## src/rtl/fetch_stage_if.sv

```systemverilog
// rtl/fetch_stage_if.sv - instruction-memory and decode-side handshake bundle for fetch_stage
interface fetch_stage_if #(
   parameter int XLEN = 32
);
   logic            imem_req;
   logic [XLEN-1:0] imem_addr;
   logic            imem_gnt;
   logic            imem_rvalid;
   logic [XLEN-1:0] imem_rdata;

   logic            out_valid;
   logic            out_ready;
   logic [XLEN-1:0] out_instr;
   logic [XLEN-1:0] out_pc;
   logic [6:0]      op_code;
   logic            out_misalign;

   modport master (
      output imem_req, imem_addr, out_valid, out_instr, out_pc, op_code, out_misalign,
      input  imem_gnt, imem_rvalid, imem_rdata, out_ready
   );

   modport slave (
      input  imem_req, imem_addr, out_valid, out_instr, out_pc, op_code, out_misalign,
      output imem_gnt, imem_rvalid, imem_rdata, out_ready
   );
endinterface

```

## src/rtl/fetch_stage.sv

```systemverilog
// rtl/fetch_stage.sv - single-outstanding instruction fetch stage with redirect flush
// Optional misaligned-redirect trap build: define FETCH_MISALIGN_TRAP_EN.
module fetch_stage #(
   parameter int              XLEN     = 32,
   parameter logic [XLEN-1:0] RESET_PC = '0
) (
   input  logic            clk,
   input  logic            rst_n,
   input  logic            redirect,
   input  logic [XLEN-1:0] redirect_pc,
   fetch_stage_if.master   bus
);
   typedef enum logic [1:0] {
      S_IDLE = 2'd0,
      S_REQ  = 2'd1,
      S_WAIT = 2'd2,
      S_FULL = 2'd3
   } state_t;

   localparam logic [XLEN-1:0] WORD_MASK = {{(XLEN-2){1'b1}}, 2'b00};
   localparam logic [XLEN-1:0] PC_STEP   = XLEN'(4);

   state_t          state_q, state_d;
   logic [XLEN-1:0] pc_q, pc_d;
   logic            kill_q, kill_d;
   logic [XLEN-1:0] instr_q, instr_d;
   logic [XLEN-1:0] out_pc_q, out_pc_d;
   logic [XLEN-1:0] redirect_target;
   logic            outstanding;

`ifdef FETCH_MISALIGN_TRAP_EN
   logic            mis_q, mis_d;
   logic            redirect_mis;

   assign redirect_target = redirect_pc;
   assign redirect_mis    = |redirect_pc[1:0];
`else
   assign redirect_target = redirect_pc & WORD_MASK;
`endif

   // A request is in flight past this cycle if it was granted now or is still waiting for data.
   assign outstanding = ((state_q == S_WAIT) && !bus.imem_rvalid) ||
                        ((state_q == S_REQ) && bus.imem_gnt);

   always_ff @(posedge clk) begin
      if (!rst_n) begin
         state_q  <= S_IDLE;
         pc_q     <= RESET_PC;
         kill_q   <= 1'b0;
         instr_q  <= '0;
         out_pc_q <= '0;
`ifdef FETCH_MISALIGN_TRAP_EN
         mis_q    <= 1'b0;
`endif
      end else begin
         state_q  <= state_d;
         pc_q     <= pc_d;
         kill_q   <= kill_d;
         instr_q  <= instr_d;
         out_pc_q <= out_pc_d;
`ifdef FETCH_MISALIGN_TRAP_EN
         mis_q    <= mis_d;
`endif
      end
   end

   always_comb begin
      state_d  = state_q;
      pc_d     = pc_q;
      kill_d   = kill_q;
      instr_d  = instr_q;
      out_pc_d = out_pc_q;
`ifdef FETCH_MISALIGN_TRAP_EN
      mis_d    = mis_q;
`endif

      // A trap redirect can leave the killed response to land outside WAIT.
      if (kill_q && bus.imem_rvalid && (state_q != S_WAIT)) begin
         kill_d = 1'b0;
      end

      case (state_q)
         S_IDLE: state_d = S_REQ;
         S_REQ: begin
            if (bus.imem_gnt) begin
               state_d = S_WAIT;
            end
         end
         S_WAIT: begin
            if (bus.imem_rvalid) begin
               if (kill_q) begin
                  kill_d  = 1'b0;
                  state_d = S_REQ;
               end else begin
                  instr_d  = bus.imem_rdata;
                  out_pc_d = pc_q;
                  state_d  = S_FULL;
               end
            end
         end
         S_FULL: begin
            if (bus.out_ready) begin
               pc_d    = pc_q + PC_STEP;
               state_d = S_REQ;
            end
         end
         default: state_d = S_IDLE;
      endcase

      if (redirect) begin
         pc_d    = redirect_target;
         instr_d = instr_q;
         if (outstanding) begin
            kill_d = 1'b1;
         end
         state_d = outstanding ? S_WAIT : S_REQ;
`ifdef FETCH_MISALIGN_TRAP_EN
         mis_d = 1'b0;
         if (redirect_mis) begin
            state_d  = S_FULL;
            instr_d  = '0;
            out_pc_d = redirect_pc;
            mis_d    = 1'b1;
         end
`endif
      end
   end

   assign bus.imem_req  = (state_q == S_REQ);
   assign bus.imem_addr = pc_q & WORD_MASK;
   assign bus.out_valid = (state_q == S_FULL);
   assign bus.out_instr = instr_q;
   assign bus.out_pc    = out_pc_q;
   assign bus.op_code   = instr_q[6:0];
`ifdef FETCH_MISALIGN_TRAP_EN
   assign bus.out_misalign = mis_q;
`else
   assign bus.out_misalign = 1'b0;
`endif
endmodule

```

## src/flat_wrapper.sv

```systemverilog
// flat-port wrapper written by rule: the top's interface ports become plain ports
module fetch_stage_flat 
#(
   parameter int              XLEN     = 32,
   parameter logic [XLEN-1:0] RESET_PC = '0
)
  (clk, rst_n, redirect, redirect_pc, bus_imem_req, bus_imem_addr, bus_out_valid, bus_out_instr, bus_out_pc, bus_op_code, bus_out_misalign, bus_imem_gnt, bus_imem_rvalid, bus_imem_rdata, bus_out_ready);
  fetch_stage_if #(.XLEN(XLEN)) bus_i ();
  input  logic clk;
  input  logic rst_n;
  input  logic redirect;
  input  logic [XLEN-1:0] redirect_pc;
  output wire logic [$bits(bus_i.imem_req)-1:0] bus_imem_req;
  output wire logic [$bits(bus_i.imem_addr)-1:0] bus_imem_addr;
  output wire logic [$bits(bus_i.out_valid)-1:0] bus_out_valid;
  output wire logic [$bits(bus_i.out_instr)-1:0] bus_out_instr;
  output wire logic [$bits(bus_i.out_pc)-1:0] bus_out_pc;
  output wire logic [$bits(bus_i.op_code)-1:0] bus_op_code;
  output wire logic [$bits(bus_i.out_misalign)-1:0] bus_out_misalign;
  input wire logic [$bits(bus_i.imem_gnt)-1:0] bus_imem_gnt;
  input wire logic [$bits(bus_i.imem_rvalid)-1:0] bus_imem_rvalid;
  input wire logic [$bits(bus_i.imem_rdata)-1:0] bus_imem_rdata;
  input wire logic [$bits(bus_i.out_ready)-1:0] bus_out_ready;
  assign bus_imem_req = bus_i.imem_req;
  assign bus_imem_addr = bus_i.imem_addr;
  assign bus_out_valid = bus_i.out_valid;
  assign bus_out_instr = bus_i.out_instr;
  assign bus_out_pc = bus_i.out_pc;
  assign bus_op_code = bus_i.op_code;
  assign bus_out_misalign = bus_i.out_misalign;
  assign bus_i.imem_gnt = bus_imem_gnt;
  assign bus_i.imem_rvalid = bus_imem_rvalid;
  assign bus_i.imem_rdata = bus_imem_rdata;
  assign bus_i.out_ready = bus_out_ready;
  fetch_stage #(.XLEN(XLEN), .RESET_PC(RESET_PC)) u_core (.clk(clk), .rst_n(rst_n), .redirect(redirect), .redirect_pc(redirect_pc), .bus(bus_i));
endmodule
```

## config.mk

```make
export PLATFORM = ihp-sg13g2
export DESIGN_NAME = fetch_stage_flat
export DESIGN_NICKNAME = d
export VERILOG_FILES = /design/src/rtl/fetch_stage_if.sv /design/src/rtl/fetch_stage.sv /design/src/flat_wrapper.sv
export SDC_FILE = /design/constraint.sdc
export NUM_CORES = 1
export LEC_CHECK = 0
export BUFFER_PORTS_ARGS = -buffer_cell sg13g2_buf_2
export CELL_PAD_IN_SITES_DETAIL_PLACEMENT = 0
export CELL_PAD_IN_SITES_GLOBAL_PLACEMENT = 1
export CORE_MARGIN = 24
export CORE_UTILIZATION = 40
export DETAILED_ROUTE_END_ITERATION = 7
export PLACE_DENSITY_LB_ADDON = 0.1
export SYNTH_ARGS = -nofsm -noshare
export SYNTH_HDL_FRONTEND = slang
export SYNTH_SLANG_ARGS = --single-unit
export TNS_END_PERCENT = 20
```

## constraint.sdc

```tcl
create_clock -name clk -period 1.7 [get_ports clk]
set_input_delay 0.085 -clock clk [delete_from_list [all_inputs] [get_ports clk]]
set_output_delay 0.085 -clock clk [all_outputs]
set_load 0.02 [all_outputs]
```

==> results of run 1 <==
-- stage by stage --
stage	util	worst slack, ns
final	0.596	0.333
after global routing	0.596	0.216
after CTS	0.592	0.323
after detailed placement	0.513	0.323
after global placement	0.513	0.312
after floorplan	-	0.437
-- placed cells by master, fill, tap and decap left out, drive strengths merged --
cell type	netlist	routed
buf	51	236
dfrbpq	95	95
tiehi	1	95
o21ai	65	65
a21oi	61	61
dlygate4sd3	0	61
nand2	49	49
and2	36	36
mux2	27	27
nor2	26	26
nand3	13	13
xor2	12	12
inv	10	11
nor3	10	10
xnor2	9	9
nand4	7	7
tielo	1	5
nor4	5	5
and4	3	3
and3	3	3
nor2b	3	3
or2	3	3
nand2b	2	2
nand3b	2	2
or3	2	2
or4	1	1
a22oi	1	1
-- what timing repair did --
item / in CTS / in global routing
endpoints found under the hold margin: 56 / 5
hold buffers: 56 / 5
endpoints found under the setup margin: 0 / 0
resized for setup: 0 / 0
-- logic make-up after synthesis --
family,share of synthesized area
and+or+nand+nor,0.170
AOI/OAI and AO/OA,0.135
DFF,0.543
buffers and inverters,0.0576
muxes,0.0572
xor gates and xnor gates,0.0356
other,0.00169
-- final timing paths --
check	slack, ns	endpoint
min reg2reg	0.30	u_core.bus.out_pc[8]$_SDFFE_PN0P_
max reg2reg	0.33	u_core.pc_q[30]$_SDFFE_PN0P_
min	0.03	u_core.pc_q[4]$_SDFFE_PN0P_
max	0.33	u_core.pc_q[30]$_SDFFE_PN0P_
-- state kept, by name (all words and copies together) (netlist names) --
register and cells:
u_core.state_q 2, u_core.kill_q 1, u_core.bus.out_pc 30, u_core.pc_q 30
u_core.bus.out_instr 32
-- power by group --
part	switching, mW	total (mW)	internal (mW)
Combinational	0.209	0.417	0.208
Clock	0.665	2.08	1.41
Sequential	0.0474	3.15	3.10
Total	0.922	5.64	4.72
-- critical path, cell delays in order (launching register included) --
cell      delay, ns
dfrbpq_1       0.24
nand3_1        0.20
or4_1          0.35
nor4_1         0.20
mux2_1         0.21
nor2_1         0.05
-- layout make-up --
cell class              instances  area share
clock inverters                 1    0.000436
inverters                      10     0.00436
clock buffers                  17      0.0600
tie cells                     100      0.0581
multi-input cells             340       0.273
repair buffers                280       0.232
flip-flops and latches         95       0.372
-- layer usage --
layer	vias up	wire, um
Metal1	2357	-
Metal2	1891	12100
Metal5	-	0
Metal3	25	9190
Metal4	0	111
==> metrics.md, run 1 <==
| Metric | Value |
|---|---|
| Share of cells above drive strength 1 | 0.234 |
| Drt first-iter violations | 147 |
| Post-DRT Antenna Nets | 0 |
| Vias in the first global route | 4611 |
| Number of I/O port buffers | 168 |
| FP Rows | 38 |
| Worst Skew | 0.0172 ns |
| Tot Pwr | 5.64 mW |
| TritonRoute pass-1 iters | 4 |
| Hold Startpoint | redirect_pc[4] |
| Setup TNS Final | 0 ns |
| Clk buf depth | 2 |
| CTS tree | built |
| Max Cap Violations | 0 |
| Via Count | 4273 |
| #FFs+latches synth | 95 |
| Mean Syn Cell Area | 17.2 um^2 |
| Fmax | 731 MHz |
| Register area | 4650 um^2 |
| GP Congestion | 0.553 |
| Htree depth | 4 |
| Fill cells | 1114 |
| Largest cells by area after synthesis | dfrbpq_1 (54%), o21ai_1 (6.9%), a21oi_1 (6.5%) |
| Lkg Pwr | 614 nW |
| Initial antenna violation count | 0 |
| Final period util | 0.804 |
| Arr. time, crit path | 1.55 ns |
| HPWL reported at the end of detailed placement | 16800 um |
| Clk slew on worst S/H paths | 0.03 ns |
| Final Cell Area | 12500 um^2 |
| Final setup vio count | 0 |
| Critical path class | reg -> reg |
| Hold Crit Class | in -> reg |
| Worst slew margin | 0.898 |
| First-pass GRT wire length | 31800 um |
| RSZ-0062 raised after global routing | no |
| Cells after Synth | 498 |
| Combined area of the multi-input logic cells | 3410 um^2 |
| Clock Sinks | 95 |
| Crit path from | u_core.pc_q[4]$_SDFFE_PN0P_ |
| Gr ovfl total | 0 |
| Total track usage | 0.0760 |
| Synth warn | 1 |
| Hold_ws | 0.0258 ns |
| Root Buffer | buf_8 |
| DRT Wirelength | 21400 um |
| TritonCTS buffer count | 17 |
| Top cells by count, synth | dfrbpq_1 (95), o21ai_1 (65), a21oi_1 (61) |
| GRT Metal3 Usage | 0.117 |
| Avg Vias per Cell | 5.07 |
| Non-filler instance count after layout | 843 |
| Routed len/inst | 25.4 um |
| Peak supply drop | 5300 uV |
| Synth Cell Area | 8570 um^2 |
| Worst Hold Path Cells | 4 |
| Clock insertion delay at the later pin of the skew report | 0.31 ns |
| Io pins | 176 |
| Tap cell count | 0 |
| Cell taking the most area after synthesis | dfrbpq_1 |
| Critical Path Source Type | flip-flop |
| Most frequent cell after synthesis | dfrbpq_1 |
| Max-fanout violation count | 1 |
| Power density cells | 451 nW/um^2 |
| Initial Util | 0.409 |
| Yosys top cell area share | 0.543 |
| Antenna cells | 0 |
| Crit Reg-Reg Startpoint | u_core.pc_q[4]$_SDFFE_PN0P_ |
| CP Max Fanout | 6 |
| Core area | 21000 um^2 |
| Fin nets | 914 |
| Final hold violations | 0 |
| GRT Max-Usage Layer | Metal2 |
| Die area | 37800 um^2 |
| Setup Fix Bufs, Post-CTS | 0 |
| Die X | 194 um |
| Dominant synthesized flop cell | dfrbpq_1 |
| Sequential area share after synthesis | 0.543 |
| FF-to-FF path depth | 5 |
| Max-slew violation count | 0 |
| Placed inst area | 10700 um^2 |
| Outcome | finished, violations left |
| P&R area growth vs syn | 45.8% |
| GR Util Metal4 | 0 |
| Dpl cells | 764 |
| Distinct cell type count of the synthesized netlist | 34 |
| Fin crit period | 1.37 ns |
| Worst setup EP type | flip-flop |
| Slew @ Worst Pin | 0.256 ns |
| Pin count of the biggest net entering global routing | 17 |
| Die H | 194 um |
| Failing checks | fanout limit |
| Metal2 Usage GRT | 0.196 |
| Post-route DRC | 0 |
| Required time of the critical path | 1.89 ns |
(Power assumes the default switching activity.)
==> run 2, diff against run 1 <==
--- a/config.mk
+++ b/config.mk
@@ -9,7 +9,7 @@
 export CELL_PAD_IN_SITES_DETAIL_PLACEMENT = 0
 export CELL_PAD_IN_SITES_GLOBAL_PLACEMENT = 1
 export CORE_MARGIN = 24
-export CORE_UTILIZATION = 40
+export CORE_UTILIZATION = 36
 export DETAILED_ROUTE_END_ITERATION = 7
 export PLACE_DENSITY_LB_ADDON = 0.1
 export SYNTH_ARGS = -nofsm -noshare
==> constraint.sdc (replaced) <==
create_clock -name clk -period 1.2 [get_ports clk]
set_input_delay 0.06 -clock clk [delete_from_list [all_inputs] [get_ports clk]]
set_output_delay 0.06 -clock clk [all_outputs]
set_load 0.02 [all_outputs]
==> run 2 against run 1 <==
The flow still finishes with violations (fanout limit). Maximum frequency rose by 15%. Combinational power rose by 61%. Non-clock buffer count rose by 47. Sequential share of layout area fell by 1.9 points. Clock power rose by 50%. Total power rose by 46%. Global-route usage fell by 0.29 points. Cell area rose by 5.4%. Critical path depth rose by 2. Worst hold slack got worse by 0.0029 ns. Clock-buffer cell count rose by 13. Register-to-register slack got worse by 0.32 ns. Critical endpoint is now u_core.pc_q[24]$_SDFFE_PN0P_.
==> metrics.md, run 2 (synthesis results as in run 1) <==
| Metric | Value |
|---|---|
| Drt first-iter violations | 196 (was 147) |
| Fin nets | 961 (was 914) |
| GRT Max-Usage Layer | Metal2 (unchanged) |
| Non-filler instance count after layout | 903 (was 843) |
| Dpl cells | 805 (was 764) |
| Internal power | 6.84 mW (was 4.72 mW) |
| Power share of the sequential group | 0.538 (was 0.558) |
| Max-fanout violation count | 1 (unchanged) |
| Worst Skew | 0.00548 ns (was 0.0172 ns) |
| Post-route DRC | 0 (unchanged) |
| Pre-CTS setup slack | -0.00580 ns (was 0.323 ns) |
| Failing checks | fanout limit (unchanged) |
| Arr. time, crit path | 1.38 ns (was 1.55 ns) |
| TritonCTS buffer count | 17 (unchanged) |
| Final setup vio count | 0 (unchanged) |
| Initial Util | 0.368 (was 0.409) |
| Gr ovfl total | 0 (unchanged) |
| P&R area growth vs syn | 53.7% (was 45.8%) |
| Io pins | 176 (unchanged) |
| CTS tree | built (unchanged) |
| Setup TNS Final | 0 ns (unchanged) |
| Die H | 202 um (was 194 um) |
| Peak supply drop | 52100 uV (was 5300 uV) |
| Clock Sinks | 95 (unchanged) |
| Max-slew violation count | 0 (unchanged) |
| Slew @ Worst Pin | 0.230 ns (was 0.256 ns) |
| Comb pwr share | 0.082 (was 0.074) |
| Final period util | 0.994 (was 0.804) |
| Critical path class | reg -> reg (unchanged) |
| Commonest non-fill, non-tap cell in the layout | buf_2 (unchanged) |
| Htree depth | 4 (unchanged) |
| GR Util Metal4 | 0 (unchanged) |
| Core area | 23300 um^2 (was 21000 um^2) |
| Outcome | finished, violations left (unchanged) |
| Max reg flops | 32 (unchanged) |
| Sw frac | 0.167 (was 0.163) |
| CP Max Fanout | 6 (unchanged) |
| Crit Reg-Reg Startpoint | u_core.pc_q[5]$_SDFFE_PN0P_ (was u_core.pc_q[4]$_SDFFE_PN0P_) |
| TritonRoute pass-1 iters | 4 (unchanged) |
| Tot Pwr | 8.21 mW (was 5.64 mW) |
| Fmax | 839 MHz (was 731 MHz) |
| Final Cell Area | 13200 um^2 (was 12500 um^2) |
| Critical Path Source Type | flip-flop (unchanged) |
| HPWL reported at the end of detailed placement | 17600 um (was 16800 um) |
| First-pass GRT wire length | 33500 um (was 31800 um) |
| Most frequent cells in the layout | buf_2 (177), tiehi (95), dfrbpq_1 (93), buf_1 (85), o21ai_1 (65) (was buf_2 (173), dfrbpq_1 (95), tiehi (95), o21ai_1 (65)) |
| Final hold violations | 0 (unchanged) |
| DRT Wirelength | 22300 um (was 21400 um) |
| Number of I/O port buffers | 168 (unchanged) |
| FP Rows | 40 (was 38) |
| Routed len/inst | 24.7 um (was 25.4 um) |
| Max Cap Violations | 0 (unchanged) |
| Tap cell count | 0 (unchanged) |
| RSZ-0062 raised after global routing | yes (was no) |
| GRT Metal3 Usage | 0.119 (was 0.117) |
| Metal2 Usage GRT | 0.180 (was 0.196) |
| Post-DRT Antenna Nets | 0 (unchanged) |
| Core Util, Final | 0.566 (was 0.596) |
| Via Count | 4438 (was 4273) |
| Required time of the critical path | 1.38 ns (was 1.89 ns) |
| Share of cells above drive strength 1 | 0.246 (was 0.234) |
| Avg Vias per Cell | 4.91 (was 5.07) |
| Antenna cells | 0 (unchanged) |
| Combined area of the multi-input logic cells | 3450 um^2 (was 3410 um^2) |
| Placed inst area | 11200 um^2 (was 10700 um^2) |
| Worst Slack Setup Final | 0.00762 ns (was 0.333 ns) |
| Hold_ws | 0.0229 ns (was 0.0258 ns) |
| Clock insertion delay at the later pin of the skew report | 0.30 ns (was 0.31 ns) |
| Pin count of the biggest net entering global routing | 17 (unchanged) |
| Hold Crit Class | in -> reg (unchanged) |
| Worst slew margin | 0.908 (was 0.898) |
| Die X | 202 um (was 194 um) |
| GP Congestion | 0.555 (was 0.553) |
| Fill cells | 1319 (was 1114) |
| Hold Startpoint | bus_imem_rvalid (was redirect_pc[4]) |
| Power density cells | 623 nW/um^2 (was 451 nW/um^2) |
| Switch Pwr | 1.37 mW (was 922 uW) |
| Root Buffer | buf_8 (unchanged) |
| Lkg Pwr | 716 nW (was 614 nW) |
| Vias in the first global route | 4820 (was 4611) |
| Clk buf depth | 2 (unchanged) |
| Register area | 4660 um^2 (was 4650 um^2) |
| Initial antenna violation count | 0 (unchanged) |
| Fin crit period | 1.19 ns (was 1.37 ns) |
| Clock power frac | 0.380 (was 0.368) |
| Die area | 40900 um^2 (was 37800 um^2) |
| Clk slew on worst S/H paths | 0.03 ns (about the same) |
| Total track usage | 0.0731 (was 0.0760) |
| Crit path from | u_core.pc_q[5]$_SDFFE_PN0P_ (was u_core.pc_q[4]$_SDFFE_PN0P_) |
| Worst setup EP type | flip-flop (unchanged) |
[run 2: changes by cell type in the layout (fill, tap and decap cells not counted), sizes merged]
cell and delta:
buf +58, dlygate4sd3 +2
[run 2: what timing repair did]
action | CTS | global route
pin swaps | 1 | 9
hold buffers | 63 | 0
setup buffers | 0 | 4
resized for setup | 1 | 6
endpoints found under the setup margin | 4 | 22
hold endpoints to repair | 63 | 0
[run 2: critical path: stages (launching register included)]
cell	delay, ns
dfrbpq_1	0.18
nand3_1	0.10
buf_4	0.10
or4_1	0.21
buf_4	0.11
or2_2	0.14
o21ai_1	0.09
and4_1	0.16
[run 2: layout make-up]
| cell class | count | area share |
|---|---|---|
| Inverter | 10 | 0.00413 |
| Clock buffer | 30 | 0.0640 |
| Timing Repair Buffer | 327 | 0.261 |
| Sequential cell | 95 | 0.353 |
| Clock inverter | 1 | 0.000413 |
| Multi-Input combinational cell | 340 | 0.262 |
| Tie cell | 100 | 0.0551 |
[run 2: metal layers]
layer / wire length [um] / part of all wire
Metal3: 10000 / 0.45
Metal2: 12100 / 0.54
Metal4: 136 / 0.0061
Metal5: 0 / 0
[run 2: final timing paths]
| path | to | slack (ns) | depth (start not counted) |
|---|---|---|---|
| setup / recovery | u_core.pc_q[24]$_SDFFE_PN0P_ | 0.008 | 7 |
| hold / removal | u_core.state_q[0]$_SDFFE_PN0P_ | 0.02 | 3 |
| hold reg to reg | u_core.bus.out_instr[29]$_SDFFE_PN0P_ | 0.30 | 2 |
| setup reg to reg | u_core.pc_q[24]$_SDFFE_PN0P_ | 0.008 | 7 |
[run 2: power by group through the flow]
stage | Sequential [mW] | Combinational, mW | Clock (mW)
6_report | 4.42 | 0.673 | 3.12
5_1_grt | 4.43 | 0.741 | 3.32
4_1_cts | 4.42 | 0.674 | 3.19
3_5_place_dp | 4.46 | 0.543 | 0
3_3_place_gp | 4.46 | 0.539 | 0
2_1_floorplan | 4.52 | 0.223 | 0
==> run 3, diff against run 2 <==
--- a/config.mk
+++ b/config.mk
@@ -5,11 +5,12 @@
 export SDC_FILE = /design/constraint.sdc
 export NUM_CORES = 1
 export LEC_CHECK = 0
+export ABC_AREA = 1
 export BUFFER_PORTS_ARGS = -buffer_cell sg13g2_buf_2
 export CELL_PAD_IN_SITES_DETAIL_PLACEMENT = 0
 export CELL_PAD_IN_SITES_GLOBAL_PLACEMENT = 1
 export CORE_MARGIN = 24
-export CORE_UTILIZATION = 36
+export CORE_UTILIZATION = 35
 export DETAILED_ROUTE_END_ITERATION = 7
 export PLACE_DENSITY_LB_ADDON = 0.1
 export SYNTH_ARGS = -nofsm -noshare
==> run 3 against run 2 <==
The flow finishes with violations (fanout limit, setup timing). Clock power hardly changed. Sequential share of layout area rose by 0.80 points. Die area down 0.30%. Largest cell class unchanged.
==> metrics.md, run 3 <==
| Metric | Value |
|---|---|
| Outcome | finished, violations left (unchanged) |
| Failing checks | fanout limit, setup timing (was fanout limit) |
| Hold Path End | u_core.pc_q[30]$_SDFFE_PN0P_ (was u_core.state_q[0]$_SDFFE_PN0P_) |
| Post-route DRC | 0 (unchanged) |
| R2R setup slack | -1.15 ns (was 0.008 ns) |
| RSZ-0062 raised after global routing | yes (unchanged) |
| Fmax | 426 MHz (was 839 MHz) |
| Drt first-iter violations | 155 (was 196) |
| Critical path class | reg -> reg (unchanged) |
| Clk buf depth | 2 (unchanged) |
| Final hold violations | 0 (unchanged) |
| Final setup vio count | 21 (was 0) |
| Worst Slack Setup Final | -1.15 ns (was 0.00762 ns) |
| Area share of and/or/nand/nor cells after synthesis | 0.118 (was 0.170) |
| Slew @ Worst Pin | 0.204 ns (was 0.230 ns) |
| Worst slew margin | 0.919 (was 0.908) |
| Initial antenna violation count | 0 (unchanged) |
| Total track usage | 0.0753 (was 0.0731) |
| Max Cap Violations | 0 (unchanged) |
| GRT Max-Usage Layer | Metal2 (unchanged) |
| Largest delay share family, worst path | simple AND/OR/NAND/NOR gates (unchanged) |
| Root Buffer | buf_8 (unchanged) |
| Initial Util | 0.357 (was 0.368) |
| Post-DRT Antenna Nets | 0 (unchanged) |
| CP Max Fanout | 5 (was 6) |
| Setup TNS Final | -15.48 ns (was 0 ns) |
| Critical Path Source Type | flip-flop (unchanged) |
| Max-fanout violation count | 1 (unchanged) |
| Sequential area share after synthesis | 0.561 (was 0.543) |
| Reg2reg end | u_core.pc_q[27]$_SDFFE_PN0P_ (was u_core.pc_q[24]$_SDFFE_PN0P_) |
| Die area | 40800 um^2 (was 40900 um^2) |
| Max reg flops | 32 (unchanged) |
| Hold Crit Class | in -> reg (unchanged) |
| Peak supply drop | 30700 uV (was 52100 uV) |
| Non-filler instance count after layout | 957 (was 903) |
| Largest family of logic cells by synthesized area | compound AO/OA/AOI/OAI gates (was simple AND/OR/NAND/NOR gates) |
| Required time of the critical path | 1.37 ns (was 1.38 ns) |
| Hold Startpoint | redirect_pc[30] (was bus_imem_rvalid) |
| Avg Vias per Cell | 4.97 (was 4.91) |
| FF-to-FF path depth | 18 (was 7) |
| TritonCTS buffer count | 17 (unchanged) |
| Mean Syn Cell Area | 15.5 um^2 (was 17.2 um^2) |
| Most used cell, CP | nor3_2 (was buf_4) |
| Clock insertion delay at the later pin of the skew report | 0.30 ns (about the same) |
| GRT Metal3 Usage | 0.114 (was 0.119) |
| Io pins | 176 (unchanged) |
| Vias in the first global route | 4994 (was 4820) |
| Compound-gate portion of the synthesized area | 0.214 (was 0.135) |
| Xor/xnor share of the synthesized area | 0 (was 0.0356) |
| CTS tree | built (unchanged) |
| Multiplexer share of the synthesized area | 0 (was 0.0572) |
| Core Util, Final | 0.555 (was 0.566) |
| Arr. time, crit path | 2.52 ns (was 1.38 ns) |
| TritonRoute pass-1 iters | 4 (unchanged) |
| Dominant synthesized flop cell | dfrbpq_1 (unchanged) |
| Commonest non-fill, non-tap cell in the layout | buf_2 (unchanged) |
| Fin crit period | 2.35 ns (was 1.19 ns) |
| Metal2 Usage GRT | 0.192 (was 0.180) |
| Cells after Synth | 535 (was 498) |
| Clk slew on worst S/H paths | 0.03 ns (about the same) |
| HPWL reported at the end of detailed placement | 18100 um (was 17600 um) |
| Most frequent cells in the layout | buf_2 (177), buf_1 (113), tiehi (95), inv_1 (92), dfrbpq_1 (92) (was buf_2 (177), tiehi (95), dfrbpq_1 (93), buf_1 (85), o21ai_1 (65)) |
| Worst setup EP type | flip-flop (unchanged) |
| Worst Skew | 0.00542 ns (was 0.00548 ns) |
| Synth warn | 1 (unchanged) |
| Slowest Stage Delay on Critical Path | 0.20 ns (was 0.21 ns) |
| Cell taking the most area after synthesis | dfrbpq_1 (unchanged) |
| Power density cells | 647 nW/um^2 (was 623 nW/um^2) |
| Worst Hold Path Cells | 3 (unchanged) |
| Htree depth | 4 (unchanged) |
| Slowest stage cell, crit path | nor3_2 (was or4_1) |
| Antenna cells | 0 (unchanged) |
| CP Cell Sequence | nand3_1 -> nor3_2 -> nand4_1 -> buf_4 -> nor3_2 -> nand4_1 -> buf_1 -> nor3_2 -> nand4_1 -> nor3_2 -> nand4_1 -> nor3_2 -> buf_1 -> buf_1 -> inv_2 -> nand2b_1 -> nand3_1 -> a21oi_1 (was nand3_1 -> buf_4 -> or4_1 -> buf_4 -> or2_2 -> o21ai_1 -> and4_1) |
| Crit Reg-Reg Startpoint | u_core.pc_q[2]$_SDFFE_PN0P_ (was u_core.pc_q[5]$_SDFFE_PN0P_) |
| Via Count | 4758 (was 4438) |
| #FFs+latches synth | 95 (unchanged) |
| Cell depth of the worst setup path | 18 (was 7) |
| Gr ovfl total | 0 (unchanged) |
| Core area | 23200 um^2 (was 23300 um^2) |
| Distinct cell type count of the synthesized netlist | 23 (was 34) |
| GR Util Metal4 | 0.00372 (was 0) |
| Most frequent cell after synthesis | dfrbpq_1 (unchanged) |
| Share of cells above drive strength 1 | 0.232 (was 0.246) |
| First-pass GRT wire length | 34700 um (was 33500 um) |
| Fin nets | 1014 (was 961) |
| Die X | 202 um (about the same) |
| FP Rows | 40 (unchanged) |
| DRT Wirelength | 22900 um (was 22300 um) |
| GP Congestion | 0.556 (was 0.555) |
| Yosys top cell area share | 0.561 (was 0.543) |
| Dpl cells | 859 (was 805) |
| Routed len/inst | 23.9 um (was 24.7 um) |
| P&R area growth vs syn | 55.3% (was 53.7%) |
| Synth Cell Area | 8300 um^2 (was 8570 um^2) |
| Lkg Pwr | 726 nW (was 716 nW) |
| Top cells by count, synth | dfrbpq_1 (95), inv_1 (94), a21oi_1 (89) (was dfrbpq_1 (95), o21ai_1 (65), a21oi_1 (61)) |
| Final period util | 1.95 (was 0.994) |
| Tap cell count | 0 (unchanged) |
| CP bufs+invs | 5 (was 2) |
| Die H | 202 um (about the same) |
| Largest cells by area after synthesis | dfrbpq_1 (56%), a21oi_1 (9.7%), o21ai_1 (7.5%) (was dfrbpq_1 (54%), o21ai_1 (6.9%), a21oi_1 (6.5%)) |
| Pin count of the biggest net entering global routing | 17 (unchanged) |
| Clock Sinks | 95 (unchanged) |
| Number of I/O port buffers | 168 (unchanged) |
| Max-slew violation count | 0 (unchanged) |
-- run 3: changes by cell type after synthesis, moves of 8 or more --
cell / before / now
nand2_1: 49 / 30
xnor2_1: 9 / 0
nand2b_1: 2 / 18
a22oi_1: 1 / 21
buf_2: 8 / 0
nor2_1: 24 / 11
nand3_1: 13 / 30
xor2_1: 12 / 0
a21oi_1: 61 / 89
inv_1: 10 / 94
mux2_1: 27 / 0
and2_1: 36 / 0
-- run 3: worst max-delay path by stage --
stage	start	to	slack (ns)
2_1_floorplan	u_core.pc_q[3]$_SDFFE_PN0P_	u_core.pc_q[31]$_SDFFE_PN0P_	-1.13
3_3_place_gp	u_core.pc_q[4]$_SDFFE_PN0P_	u_core.pc_q[31]$_SDFFE_PN0P_	-0.94
3_5_place_dp	u_core.pc_q[4]$_SDFFE_PN0P_	u_core.pc_q[31]$_SDFFE_PN0P_	-1.04
4_1_cts	u_core.pc_q[4]$_SDFFE_PN0P_	u_core.pc_q[31]$_SDFFE_PN0P_	-1.00
5_1_grt	u_core.pc_q[2]$_SDFFE_PN0P_	u_core.pc_q[31]$_SDFFE_PN0P_	-1.36
6_report	u_core.pc_q[2]$_SDFFE_PN0P_	u_core.pc_q[27]$_SDFFE_PN0P_	-1.15
-- run 3: power breakdown --
part | internal [mW] | switching [mW]
logic | 0.334 | 0.405
registers | 4.45 | 0.0498
clock network | 2.13 | 0.980
total | 6.91 | 1.43
-- run 3: tightest hold or removal path, cell delays in order --
cell,delay [ns]
buf_2,0.06
a22oi_1,0.09
a21oi_1,0.08
-- run 3: cells by family (layout without fill, tap and decap cells) --
group                  after synthesis  after routing
and+or+nand+nor                    110            110
DFF                                 95             95
buffers and inverters              141            465
other                                2            100
AOI/OAI and AO/OA                  187            187
-- run 3: metal layers --
metal | part of all wire | routed length (um)
Metal2 | 0.55 | 12600
Metal3 | 0.43 | 9740
Metal4 | 0.022 | 511
Metal5 | 0 | 0
-- run 3: final cells by class --
class | instances | area, um^2
clock inverters | 1 | 5.44
multi-input cells | 297 | 2770
repair buffers | 338 | 3350
inverters | 95 | 528
flip-flops and latches | 95 | 4660
tie cells | 100 | 726
clock buffers | 31 | 851
fillers | 1330 | 10300
-- run 3: repair_timing --
item / CTS / global route
resized for setup: 4 / 4
hold endpoints to repair: 51 / 0
endpoints found under the setup margin: 20 / 33
setup buffers: 15 / 4
pin swaps: 4 / 4
hold buffers: 51 / 0
-- run 3: per-stage QoR --
stage                     power, mW  instance area [um^2]  worst slack (ns)  hold WS, ns
after global routing           8.63                 12900             -1.36       0.0241
after floorplan                4.86                  9020             -1.13        0.182
after CTS                      8.42                 12900             -1.00      0.00779
after detailed placement       5.17                 11100             -1.04        0.270
after global placement         5.16                 11100            -0.938        0.266
final                          8.35                 12900             -1.15       0.0275
